--- config.mk ---
export PLATFORM = ihp-sg13g2
export DESIGN_NAME = keypad_scan_encoder
export DESIGN_NICKNAME = d
export VERILOG_FILES = /design/src/rtl/keypad_scan_encoder.sv
export SDC_FILE = /design/constraint.sdc
export NUM_CORES = 1
export LEC_CHECK = 0
export BUFFER_PORTS_ARGS = -buffer_cell sg13g2_buf_4
export CAP_MARGIN = 10
export CELL_PAD_IN_SITES_DETAIL_PLACEMENT = 1
export CELL_PAD_IN_SITES_GLOBAL_PLACEMENT = 1
export CORE_UTILIZATION = 25
export CTS_CLUSTER_DIAMETER = 30
export CTS_CLUSTER_SIZE = 8
export DETAILED_ROUTE_END_ITERATION = 8
export PLACE_DENSITY = 0.42
export SETUP_SLACK_MARGIN = 0.05
export SYNTH_ARGS = -nofsm -noshare
export SYNTH_HDL_FRONTEND = slang
export SYNTH_SLANG_ARGS = --single-unit
--- constraint.sdc ---
create_clock -name clk -period 2.5 [get_ports clk]
set_input_delay 0.625 -clock clk [delete_from_list [all_inputs] [get_ports clk]]
set_output_delay 0.625 -clock clk [all_outputs]
set_load 0.01 [all_outputs]
--- src/rtl/keypad_scan_encoder.sv ---
// Keypad front end: synchronise, priority-encode and debounce NUM_KEYS raw lines, plus a
// programmable tick muxed onto pgt. Optional auto-repeat is enabled by defining AUTO_REPEAT_EN.
module keypad_scan_encoder #(
  parameter int NUM_KEYS      = 10,
  parameter int CODE_W        = 4,
  parameter int DEB_CYCLES    = 50000,
  parameter int DIV_CYCLES    = 50_000_000,
  parameter int REPEAT_DELAY  = 25_000_000,
  parameter int REPEAT_PERIOD = 10_000_000
) (
  input  logic                clk,
  input  logic                rst_n,
  input  logic [NUM_KEYS-1:0] keys,
  input  logic                en,
  output logic [CODE_W-1:0]   code,
  output logic                key_valid,
  output logic                load,
  output logic                tick,
  output logic                pgt
);

  localparam int CNT_W = $clog2(DEB_CYCLES);
  localparam int DIV_W = $clog2(DIV_CYCLES);

  typedef enum logic [1:0] {
    IDLE,
    DEBOUNCE,
    PRESSED,
    RELEASE
  } state_t;

  if (NUM_KEYS < 2 || NUM_KEYS > 32 || CODE_W < $clog2(NUM_KEYS) || DEB_CYCLES < 2 ||
      DIV_CYCLES < 2 || REPEAT_DELAY < 1 || REPEAT_PERIOD < 1) begin : g_bad_params
    $error("keypad_scan_encoder: parameter out of range");
  end

  logic [NUM_KEYS-1:0] key_meta;
  logic [NUM_KEYS-1:0] key_sync;
  logic [NUM_KEYS-1:0] key_prev;
  logic                any;
  logic                changed;
  logic [CODE_W-1:0]   cur;

  state_t              state;
  state_t              state_next;
  logic [CNT_W-1:0]    cnt;
  logic [CNT_W-1:0]    cnt_next;
  logic [CODE_W-1:0]   cand;
  logic [CODE_W-1:0]   cand_next;
  logic [CODE_W-1:0]   code_next;
  logic                kv_next;

  logic [DIV_W-1:0]    div_cnt;

`ifdef AUTO_REPEAT_EN
  localparam int RPT_MAX = (REPEAT_DELAY > REPEAT_PERIOD) ? REPEAT_DELAY : REPEAT_PERIOD;
  localparam int RPT_W   = $clog2(RPT_MAX + 1);

  logic [RPT_W-1:0]    rpt_cnt;
  logic [RPT_W-1:0]    rpt_cnt_next;
  logic                rpt_seen;
  logic                rpt_seen_next;
  logic [RPT_W-1:0]    rpt_target;

  // First repeat waits the long delay, later ones the shorter period
  assign rpt_target = rpt_seen ? RPT_W'(REPEAT_PERIOD - 1) : RPT_W'(REPEAT_DELAY - 1);
`endif

  // key_prev lets RELEASE notice any movement on the lines and restart its count
  always_ff @(posedge clk or negedge rst_n) begin
    if (!rst_n) begin
      key_meta <= '0;
      key_sync <= '0;
      key_prev <= '0;
    end else begin
      key_meta <= keys;
      key_sync <= key_meta;
      key_prev <= key_sync;
    end
  end

  always_comb begin
    cur = '0;
    for (int i = 0; i < NUM_KEYS; i++) begin
      if (key_sync[i]) cur = CODE_W'(i);
    end
  end

  assign any     = |key_sync;
  assign changed = (key_sync != key_prev);

  always_ff @(posedge clk or negedge rst_n) begin
    if (!rst_n) begin
      state     <= IDLE;
      cnt       <= '0;
      cand      <= '0;
      code      <= '0;
      key_valid <= 1'b0;
    end else begin
      state     <= state_next;
      cnt       <= cnt_next;
      cand      <= cand_next;
      code      <= code_next;
      key_valid <= kv_next;
    end
  end

`ifdef AUTO_REPEAT_EN
  always_ff @(posedge clk or negedge rst_n) begin
    if (!rst_n) begin
      rpt_cnt  <= '0;
      rpt_seen <= 1'b0;
    end else begin
      rpt_cnt  <= rpt_cnt_next;
      rpt_seen <= rpt_seen_next;
    end
  end
`endif

  // Cooking mode overrides the keypad entirely; code keeps the last accepted key
  always_comb begin
    state_next = state;
    cnt_next   = cnt;
    cand_next  = cand;
    code_next  = code;
    kv_next    = 1'b0;
`ifdef AUTO_REPEAT_EN
    rpt_cnt_next  = '0;
    rpt_seen_next = 1'b0;
`endif
    if (en) begin
      state_next = IDLE;
      cnt_next   = '0;
    end else begin
      case (state)
        IDLE: begin
          if (any) begin
            state_next = DEBOUNCE;
            cand_next  = cur;
            cnt_next   = '0;
          end
        end
        DEBOUNCE: begin
          if (!any || cur != cand) begin
            state_next = IDLE;
          end else if (cnt == CNT_W'(DEB_CYCLES - 1)) begin
            state_next = PRESSED;
            code_next  = cand;
            kv_next    = 1'b1;
          end else begin
            cnt_next = cnt + 1'b1;
          end
        end
        PRESSED: begin
          if (!any || cur != cand) begin
            state_next = RELEASE;
            cnt_next   = '0;
          end else begin
`ifdef AUTO_REPEAT_EN
            if (rpt_cnt == rpt_target) begin
              kv_next       = 1'b1;
              rpt_cnt_next  = '0;
              rpt_seen_next = 1'b1;
            end else begin
              rpt_cnt_next  = rpt_cnt + 1'b1;
              rpt_seen_next = rpt_seen;
            end
`endif
          end
        end
        RELEASE: begin
          if (any && cur == cand) begin
            state_next = PRESSED;
          end else if (changed) begin
            cnt_next = '0;
          end else if (cnt == CNT_W'(DEB_CYCLES - 1)) begin
            state_next = IDLE;
          end else begin
            cnt_next = cnt + 1'b1;
          end
        end
        default: begin
          state_next = IDLE;
          cnt_next   = '0;
        end
      endcase
    end
  end

  // A key still counts as held while its release is being debounced
  assign load = (state == PRESSED) || (state == RELEASE);

  always_ff @(posedge clk or negedge rst_n) begin
    if (!rst_n) begin
      div_cnt <= '0;
      tick    <= 1'b0;
    end else if (!en) begin
      div_cnt <= '0;
      tick    <= 1'b0;
    end else begin
      tick    <= (div_cnt == DIV_W'(DIV_CYCLES - 1));
      div_cnt <= (div_cnt == DIV_W'(DIV_CYCLES - 1)) ? '0 : div_cnt + 1'b1;
    end
  end

  assign pgt = en ? tick : key_valid;

endmodule
==> impl_metrics.tcl, run 1 <==
set metrics [dict create \
    synthCells 365 \
    p_int_mw 2.86 \
    final_area_um2 8110 \
    period_share 0.774 \
    final_common_cell "dfrbpq_1" \
    vdd_drop_max_uv 6000 \
    fill_cells 1892 \
    synth_area_leaders "dfrbpq_1, xnor2_1, xor2_1" \
    p_leak_nw 1190 \
    drtIter0Drc 96 \
    p_comb_frac 0.031 \
    die_h_um 201 \
    drive_above_1_share 0.100 \
    multi_input_area_um2 2590 \
    utilization 0.301 \
    n_tap_cell 0 \
    hold_ws_ns 0.192 \
    initial_core_util 0.256 \
    placed_cells 400 \
    gp_congestion 0.478 \
    postPlaceCellArea_um2 7300 \
    grt_pass1_vias 2928 \
    synth_warnings 1 \
    tightestPinTransition_ns 0.402 \
    synthesis.nets 378 \
    synth_seq_cells 84 \
    rows 43 \
    grtUsageTotal 0.0426 \
    diodes 0 \
    crit_path_max_fanout 7 \
    antenna_found_initial 0 \
    cp_slowest_stage_delay_ns 0.35 \
    status "complete, but fails checks" \
    most-common-layout-cells "dfrbpq_1, inv_1, nor2_1" \
    cts-resized-gates 0 \
    maxCapViolCount 0 \
    io-pin-count 21 \
    syn_avg_cell_area_um2 18.9 \
    min_period_ns 1.93 \
    hpwl_mm 8.51 \
    regArea_um2 4120 \
    hold_viol 0 \
    ant_nets 0 \
    power_density_nw_per_um2 417 \
    clkTransAtPathRegs_ns 0.03 \
    postCtsHoldBufs 0 \
    cts_setup_buffers 0 \
    wirelength_mm 11.5 \
    stdcell_count 429 \
    syn2layout_area_growth_pct 17.6 \
    numCtsBuffers 17 \
    worst_slack_ns 0.566 \
    min_path_type "register to register" \
    cp_slowest_cell "nor4_1" \
    cp_data_required_time_ns 2.66 \
    grt_max_degree 17 \
    slew_viol_final 0 \
    synth_ff_type "dfrbpq_1" \
    htreeDepth 4 \
    vias 2578 \
    fin_setup_tns_ns 0 \
    yosysUniqueCellTypes 27 \
    fmax_mhz 517 \
    slew_headroom 0.839 \
    startpoint_type "register" \
    skew_ns 0.00228 \
    chipWidth_um 201 \
    netlist.area_leader.share 0.597 \
    switching_share 0.154 \
    clk_path_buf_depth 2 \
    grt_pass1_wl_mm 19.0 \
    path_cells "nor4_1, nor4_1, a21oi_1, a22oi_1, a21o_1, a221oi_1, buf_1, or3_1, a21oi_1" \
    rsz0062_at_grt "false" \
    drcViolationCount 0 \
    core_um2 26900 \
    crit_type "register to register" \
    netlist_area_um2 6890 \
    arrival_ns 2.10 \
    insertion_delay_ns 0.30 \
    dp_slack_ns 0.524 \
    overflow 0 \
    fanout_violations 1 \
    die-area_um2 40400 \
    cts_root_buf "buf_8" \
    p_clk_frac 0.417 \
    cts_tree "built" \
    seqPwrFrac 0.551 \
    p_total_mw 3.38 \
    setup_viol 0 \
    vias_per_cell 6.01 \
    dr.pass1.iters 4 \
    nets 432 \
    end_kind "register" \
    clock_sinks 84 \
    ys_seq_area_frac 0.597 \
    yosysTopAreaCell "dfrbpq_1" \
    portBuffers 20 \
    wl_per_cell_um 26.8 \
    violations "max-fanout violations" \
    switchingPower_mw 0.522 \
]
## registers in the layout (all words and copies together) (netlist names)
register,cells
key_prev,10
cnt,16
state,2
code,4
key_sync,10
key_valid,1
cand,4
tick,1
key_meta,10
div_cnt,26
## cells in the mapped netlist, types with 2 or more instances
library cell   n
and4_2         2
or2_1          5
nand4_1       10
and3_1         3
nor2b_1       10
buf_1         12
a21oi_1       20
a221oi_1       2
mux2_1         5
inv_1         19
nor3_2         2
or3_1         10
nor4_1        10
nand3b_1       4
xnor2_1       19
o21ai_1       24
nand3_1       15
nand2b_1       7
and2_1        23
nor3_1         9
a21o_1         5
nand2_1       17
nor2_1        30
dfrbpq_1      84
xor2_1        16
## worst max-delay path: cells and delay by family, from the launching register on
kind            cells  cell delay [ns]
compound gates      5             0.74
simple gates        3             0.60
buf+inv             1             0.24
flops               1             0.22
## cells by family (layout without fill, tap and decap cells)
family / Yosys count / after routing / share of synthesized area
mux: 5 / 5 / 0.0132
simple gates: 158 / 158 / 0.216
buf+inv: 31 / 95 / 0.0276
flops: 84 / 84 / 0.597
xor+xnor: 35 / 35 / 0.0737
compound gates: 52 / 52 / 0.0729
## layout make-up
cell class,instances,area share
sequential,84,0.507
clock buffer,17,0.0924
timing repair buffer,47,0.0602
multi-input combinational,250,0.319
clock inverter,12,0.00805
inverter,19,0.0128
## power by group through the flow
stage          registers, mW  logic (mW)  clock network, mW
2_1_floorplan           1.88      0.0598                  0
3_3_place_gp            1.88       0.109                  0
3_5_place_dp            1.88       0.110                  0
4_1_cts                 1.87       0.110               1.46
5_1_grt                 1.87       0.122               1.51
6_report                1.87       0.106               1.41
## metal layers
layer   global-route usage  up-vias  wire length (um)
Metal5                   0        -                 0
Metal2               0.101     1142              6280
Metal4                   0        0                38
Metal3              0.0719        6              5190
Metal1                   -     1430                 -
## path summary, 6_finish.rpt
path | startpoint | endpoint | slack, ns | cells after the start
max | key_sync[7]$_DFF_PN0_ | cnt[13]$_DFFE_PN0P_ | 0.57 | 9
min | key_meta[0]$_DFF_PN0_ | key_sync[0]$_DFF_PN0_ | 0.19 | 0
max reg2reg | key_sync[7]$_DFF_PN0_ | cnt[13]$_DFFE_PN0P_ | 0.57 | 9
min reg2reg | key_meta[0]$_DFF_PN0_ | key_sync[0]$_DFF_PN0_ | 0.19 | 0
max in group asynchronous | rst_n | key_sync[4]$_DFF_PN0_ | 1.34 | 4
min in group asynchronous | rst_n | div_cnt[5]$_DFF_PN0_ | 0.54 | 1
Power figures use the tool's default switching activity.
==> inputs of run 2 (changes only) <==
- clock period: 2.5 -> 1.95 ns (I/O delays scaled with it)
==> impl_metrics.tcl, run 2 (synthesized netlist as in run 1, its figures left out) <==
set metrics [dict create \
    status "complete, but fails checks" \
    violations "max-fanout violations" \
    ant_nets 0 \
    grtUsageTotal 0.0420 \
    startpoint_type "register" \
    initial_core_util 0.256 \
    antenna_found_initial 0 \
    insertion_delay_ns 0.30 \
    grt_max_degree 17 \
    most-common-layout-cells "dfrbpq_1, inv_1, nor2_1, buf_1, o21ai_1" \
    timing.reg2reg.setup_slack_ns 0.28 \
    end_kind "register" \
    slew_viol_final 0 \
    fanout_violations 1 \
    overflow 0 \
    cp_data_required_time_ns 2.12 \
    clkTransAtPathRegs_ns 0.03 \
    grt_pass1_vias 2961 \
    crit_type "register to register" \
    wl_per_cell_um 26.5 \
    cts_root_buf "buf_8" \
    hold_viol 0 \
    path_cells "and4_2, nand4_1, buf_1, nor3_1, and3_1, and2_1, nand2_1, xnor2_1, nor2_1" \
    postCtsHoldBufs 0 \
    portBuffers 20 \
    n_tap_cell 0 \
    htreeDepth 4 \
    largest_reg_flops 26 \
    min_period_ns 1.67 \
    skew_ns 0.00526 \
    drtIter0Drc 107 \
    largest-register "div_cnt" \
    vias_per_cell 6.19 \
    crit_path_max_fanout 5 \
    final_common_cell "dfrbpq_1" \
    tightestPinTransition_ns 0.334 \
    fin_setup_tns_ns 0 \
    top_regs "div_cnt: 26 flops, cnt: 16 flops" \
    slew_headroom 0.867 \
    drive_above_1_share 0.106 \
    period_share 0.855 \
    syn2layout_area_growth_pct 18.5 \
    numCtsBuffers 17 \
    cts_tree "built" \
    clk_path_buf_depth 2 \
    timing.rr.start "div_cnt[0]$_DFF_PN0_" \
    gp_congestion 0.483 \
    chipWidth_um 201 \
    diodes 0 \
    drcViolationCount 0 \
    cp_slowest_cell "and3_1" \
    maxCapViolCount 0 \
    grt_pass1_wl_mm 18.8 \
    vdd_drop_max_uv 3620 \
    fmax_mhz 600 \
    dr.pass1.iters 4 \
    r2r_end "div_cnt[25]$_DFF_PN0_" \
    die_h_um 201 \
    die-area_um2 40400 \
    nets 438 \
    cp-startpoint "div_cnt[0]$_DFF_PN0_" \
    core_um2 26900 \
    p_leak_nw 1180 \
    wirelength_mm 11.5 \
    power_density_nw_per_um2 532 \
    rows 43 \
    clock_sinks 84 \
    io-pin-count 21 \
    utilization 0.303 \
    rr_worst_depth 9 \
    arrival_ns 1.84 \
    rsz0062_at_grt "false" \
    cp-endpoint "div_cnt[25]$_DFF_PN0_" \
    setup_viol 0 \
    min_path_type "register to register" \
    hpwl_mm 8.49 \
    cp_slowest_stage_delay_ns 0.24 \
    vias 2692 \
]
## run 2: changes by cell type in the layout (fill, tap and decap cells not counted)
cell / before / now
buf_1: 26 / 30
buf_2: 1 / 3
nor4_1: 10 / 9
nor4_2: 1 / 2
## run 2: metrics by stage
stage          setup slack [ns]  cells  hold WS, ns  instance area (um2)  power, mW
2_1_floorplan             0.312    365        0.184                 6890       2.48
3_3_place_gp              0.200    405        0.185                 7330       2.56
3_5_place_dp              0.121    405        0.186                 7330       2.56
4_1_cts                  0.0736    434        0.194                 8150       4.40
5_1_grt                  0.0482    435        0.199                 8170       4.49
6_report                  0.283    435        0.193                 8170       4.34
## run 2: final cells by class
type | instances | area, um2
multi-input combinational | 250 | 2600
clock inverter | 12 | 65.3
inverter | 19 | 103
sequential | 84 | 4120
clock buffer | 17 | 749
fill | 1893 | 18700
timing repair buffer | 53 | 535
## run 2: critical path: cells and delay by family, from the launching register on
kind,cells,cell delay (ns)
buffers and inverters,1,0.16
AND/OR/NAND/NOR,7,1.07
XOR/XNOR,1,0.10
flip-flops,1,0.22
## run 2: worst min path at each step
stage / start / end / cells after the start
CTS: key_meta[0]$_DFF_PN0_ / key_sync[0]$_DFF_PN0_ / 0
global route: key_meta[0]$_DFF_PN0_ / key_sync[0]$_DFF_PN0_ / 0
floorplan: key_meta[0]$_DFF_PN0_ / key_sync[0]$_DFF_PN0_ / 0
finish: key_meta[0]$_DFF_PN0_ / key_sync[0]$_DFF_PN0_ / 0
global placement: key_meta[2]$_DFF_PN0_ / key_sync[2]$_DFF_PN0_ / 0
detailed placement: key_meta[0]$_DFF_PN0_ / key_sync[0]$_DFF_PN0_ / 0
## run 2: layer usage
| layer | GRT usage | up-vias | wire, um |
|---|---|---|---|
| Metal1 | - | 1446 | - |
| Metal2 | 0.100 | 1236 | 6070 |
| Metal3 | 0.0702 | 10 | 5370 |
| Metal4 | 0.000221 | 0 | 90 |
| Metal5 | 0 | - | 0 |
## run 2: report_power, final
| part | internal [mW] | switching, mW |
|---|---|---|
| registers | 2.36 | 0.0285 |
| logic | 0.0591 | 0.0803 |
| clock network | 1.25 | 0.566 |
| total | 3.67 | 0.675 |
## run 2: timing repair
item	in CTS	in global routing
gates resized for setup	0	2
setup buffers	0	1
setup endpoints to repair	0	19
==> inputs of run 3 (changes only) <==
==> constraint.sdc (replaced) <==
create_clock -name clk -period 1.95 [get_ports clk]
set_input_delay 0.4875 -clock clk [delete_from_list [all_inputs] [get_ports clk]]
set_output_delay 0.4875 -clock clk [all_outputs]
set_load 0.05 [all_outputs]
==> impl_metrics.tcl, run 3 (synthesized netlist as in run 1, its figures left out) <==
set metrics [dict create \
    status "complete, but fails checks" \
    violations "max-fanout violations" \
    vias 2631 \
    final_common_cell "dfrbpq_1" \
    p_total_mw 4.35 \
    fmax_mhz 590 \
    path_cells "or2_1, o21ai_1, nand3_1, a22oi_1, nand2_1, a221oi_1, buf_2, buf_1, nand3b_1, a21oi_1" \
    maxCapViolCount 0 \
    grt_max_degree 17 \
    arrival_ns 1.87 \
    crit_type "register to register" \
    utilization 0.303 \
    antenna_found_initial 0 \
    vdd_drop_max_uv 5640 \
    timing.rr.start "key_sync[4]$_DFF_PN0_" \
    syn2layout_area_growth_pct 18.2 \
    vias_per_cell 6.09 \
    postPlaceCellArea_um2 7320 \
    chipWidth_um 201 \
    top_regs "div_cnt: 26 flops, cnt: 16 flops" \
    cts_tree "built" \
    rsz0062_at_grt "true" \
    cp_slowest_stage_delay_ns 0.23 \
    period_share 0.869 \
    dp_slack_ns 0.0993 \
    nets 435 \
    crit_path_max_fanout 8 \
    drive_above_1_share 0.109 \
    drcViolationCount 0 \
    cp-startpoint "key_sync[4]$_DFF_PN0_" \
    power_density_nw_per_um2 534 \
    initial_core_util 0.256 \
    tightestPinTransition_ns 0.340 \
    portBuffers 20 \
    setup_viol 0 \
    slew_viol_final 0 \
    skew_ns 0.00418 \
    startpoint_type "register" \
    drtIter0Drc 114 \
    fanout_violations 1 \
    numCtsBuffers 17 \
    rows 43 \
    clock_sinks 84 \
    hold_viol 0 \
    fill_cells 1875 \
    insertion_delay_ns 0.30 \
    clkTransAtPathRegs_ns 0.03 \
    placed_cells 403 \
    cp-endpoint "cnt[2]$_DFFE_PN0P_" \
    ant_nets 0 \
    hpwl_mm 8.20 \
    final_area_um2 8150 \
    cp_slowest_cell "dfrbpq_1" \
    min_period_ns 1.70 \
    hold_depth 0 \
    most-common-layout-cells "dfrbpq_1, inv_1, nor2_1" \
    n_tap_cell 0 \
    cts_root_buf "buf_8" \
    slew_headroom 0.865 \
    p_leak_nw 1190 \
    overflow 0 \
    multi_input_area_um2 2600 \
    clk_path_buf_depth 2 \
    diodes 0 \
    largest-register "div_cnt" \
    r2r_end "cnt[2]$_DFFE_PN0P_" \
    gp_congestion 0.480 \
    cp_data_required_time_ns 2.13 \
    stdcell_count 432 \
    timing.reg2reg.setup_slack_ns 0.25 \
    die-area_um2 40400 \
    die_h_um 201 \
    rr_worst_depth 10 \
    grt_pass1_wl_mm 18.6 \
    regArea_um2 4120 \
    wl_per_cell_um 26.5 \
    core_um2 26900 \
    grtUsageTotal 0.0410 \
    wirelength_mm 11.5 \
    min_path_type "register to register" \
    hold_ws_ns 0.193 \
    largest_reg_flops 26 \
    end_kind "register" \
    htreeDepth 4 \
    io-pin-count 21 \
    dr.pass1.iters 6 \
    grt_pass1_vias 3002 \
    worst_slack_ns 0.255 \
    fin_setup_tns_ns 0 \
    postCtsHoldBufs 0 \
]
==> run 3: worst max-delay path, delay by kind of cell, from the launching register on <==
kind,cells,cell delay (ns)
AO/OA/AOI/OAI,4,0.55
buffers and inverters,2,0.32
flip-flops,1,0.23
AND/OR/NAND/NOR,4,0.47
==> run 3: routing by layer <==
metal | wire (um) | track usage | part of all wire | up-vias
Metal3 | 5410 | 0.0698 | 0.47 | 10
Metal5 | 0 | 0 | 0 | -
Metal4 | 51 | 0 | 0.0045 | 0
Metal2 | 5990 | 0.0965 | 0.52 | 1186
Metal1 | - | - | - | 1435
==> run 3: worst min path at each step <==
stage                                  endpoint  slack, ns             startpoint
after CTS                 key_sync[0]$_DFF_PN0_       0.20  key_meta[0]$_DFF_PN0_
after floorplan           key_sync[0]$_DFF_PN0_       0.18  key_meta[0]$_DFF_PN0_
after detailed placement  key_sync[0]$_DFF_PN0_       0.18  key_meta[0]$_DFF_PN0_
after global routing      key_sync[3]$_DFF_PN0_       0.20  key_meta[3]$_DFF_PN0_
after global placement    key_sync[2]$_DFF_PN0_       0.19  key_meta[2]$_DFF_PN0_
final                     key_sync[0]$_DFF_PN0_       0.19  key_meta[0]$_DFF_PN0_
==> run 3: area by class of cell <==
cell class                      count  area share
Sequential cell                    84       0.505
Timing Repair Buffer               50      0.0632
Multi-Input combinational cell    250       0.319
Clock buffer                       17      0.0920
Clock inverter                     12     0.00802
Inverter                           19      0.0127
==> run 3: timing repair <==
item | 4_1_cts | 5_1_grt
gates resized for setup | 0 | 3
setup buffers | 0 | 0
setup endpoints to repair | 0 | 18
==> run 3: where the power goes <==
part | switching, mW | internal, mW | total (mW)
Clock | 0.577 | 1.25 | 1.82
Sequential | 0.0291 | 2.36 | 2.39
Combinational | 0.0790 | 0.0585 | 0.138
Total | 0.685 | 3.67 | 4.35
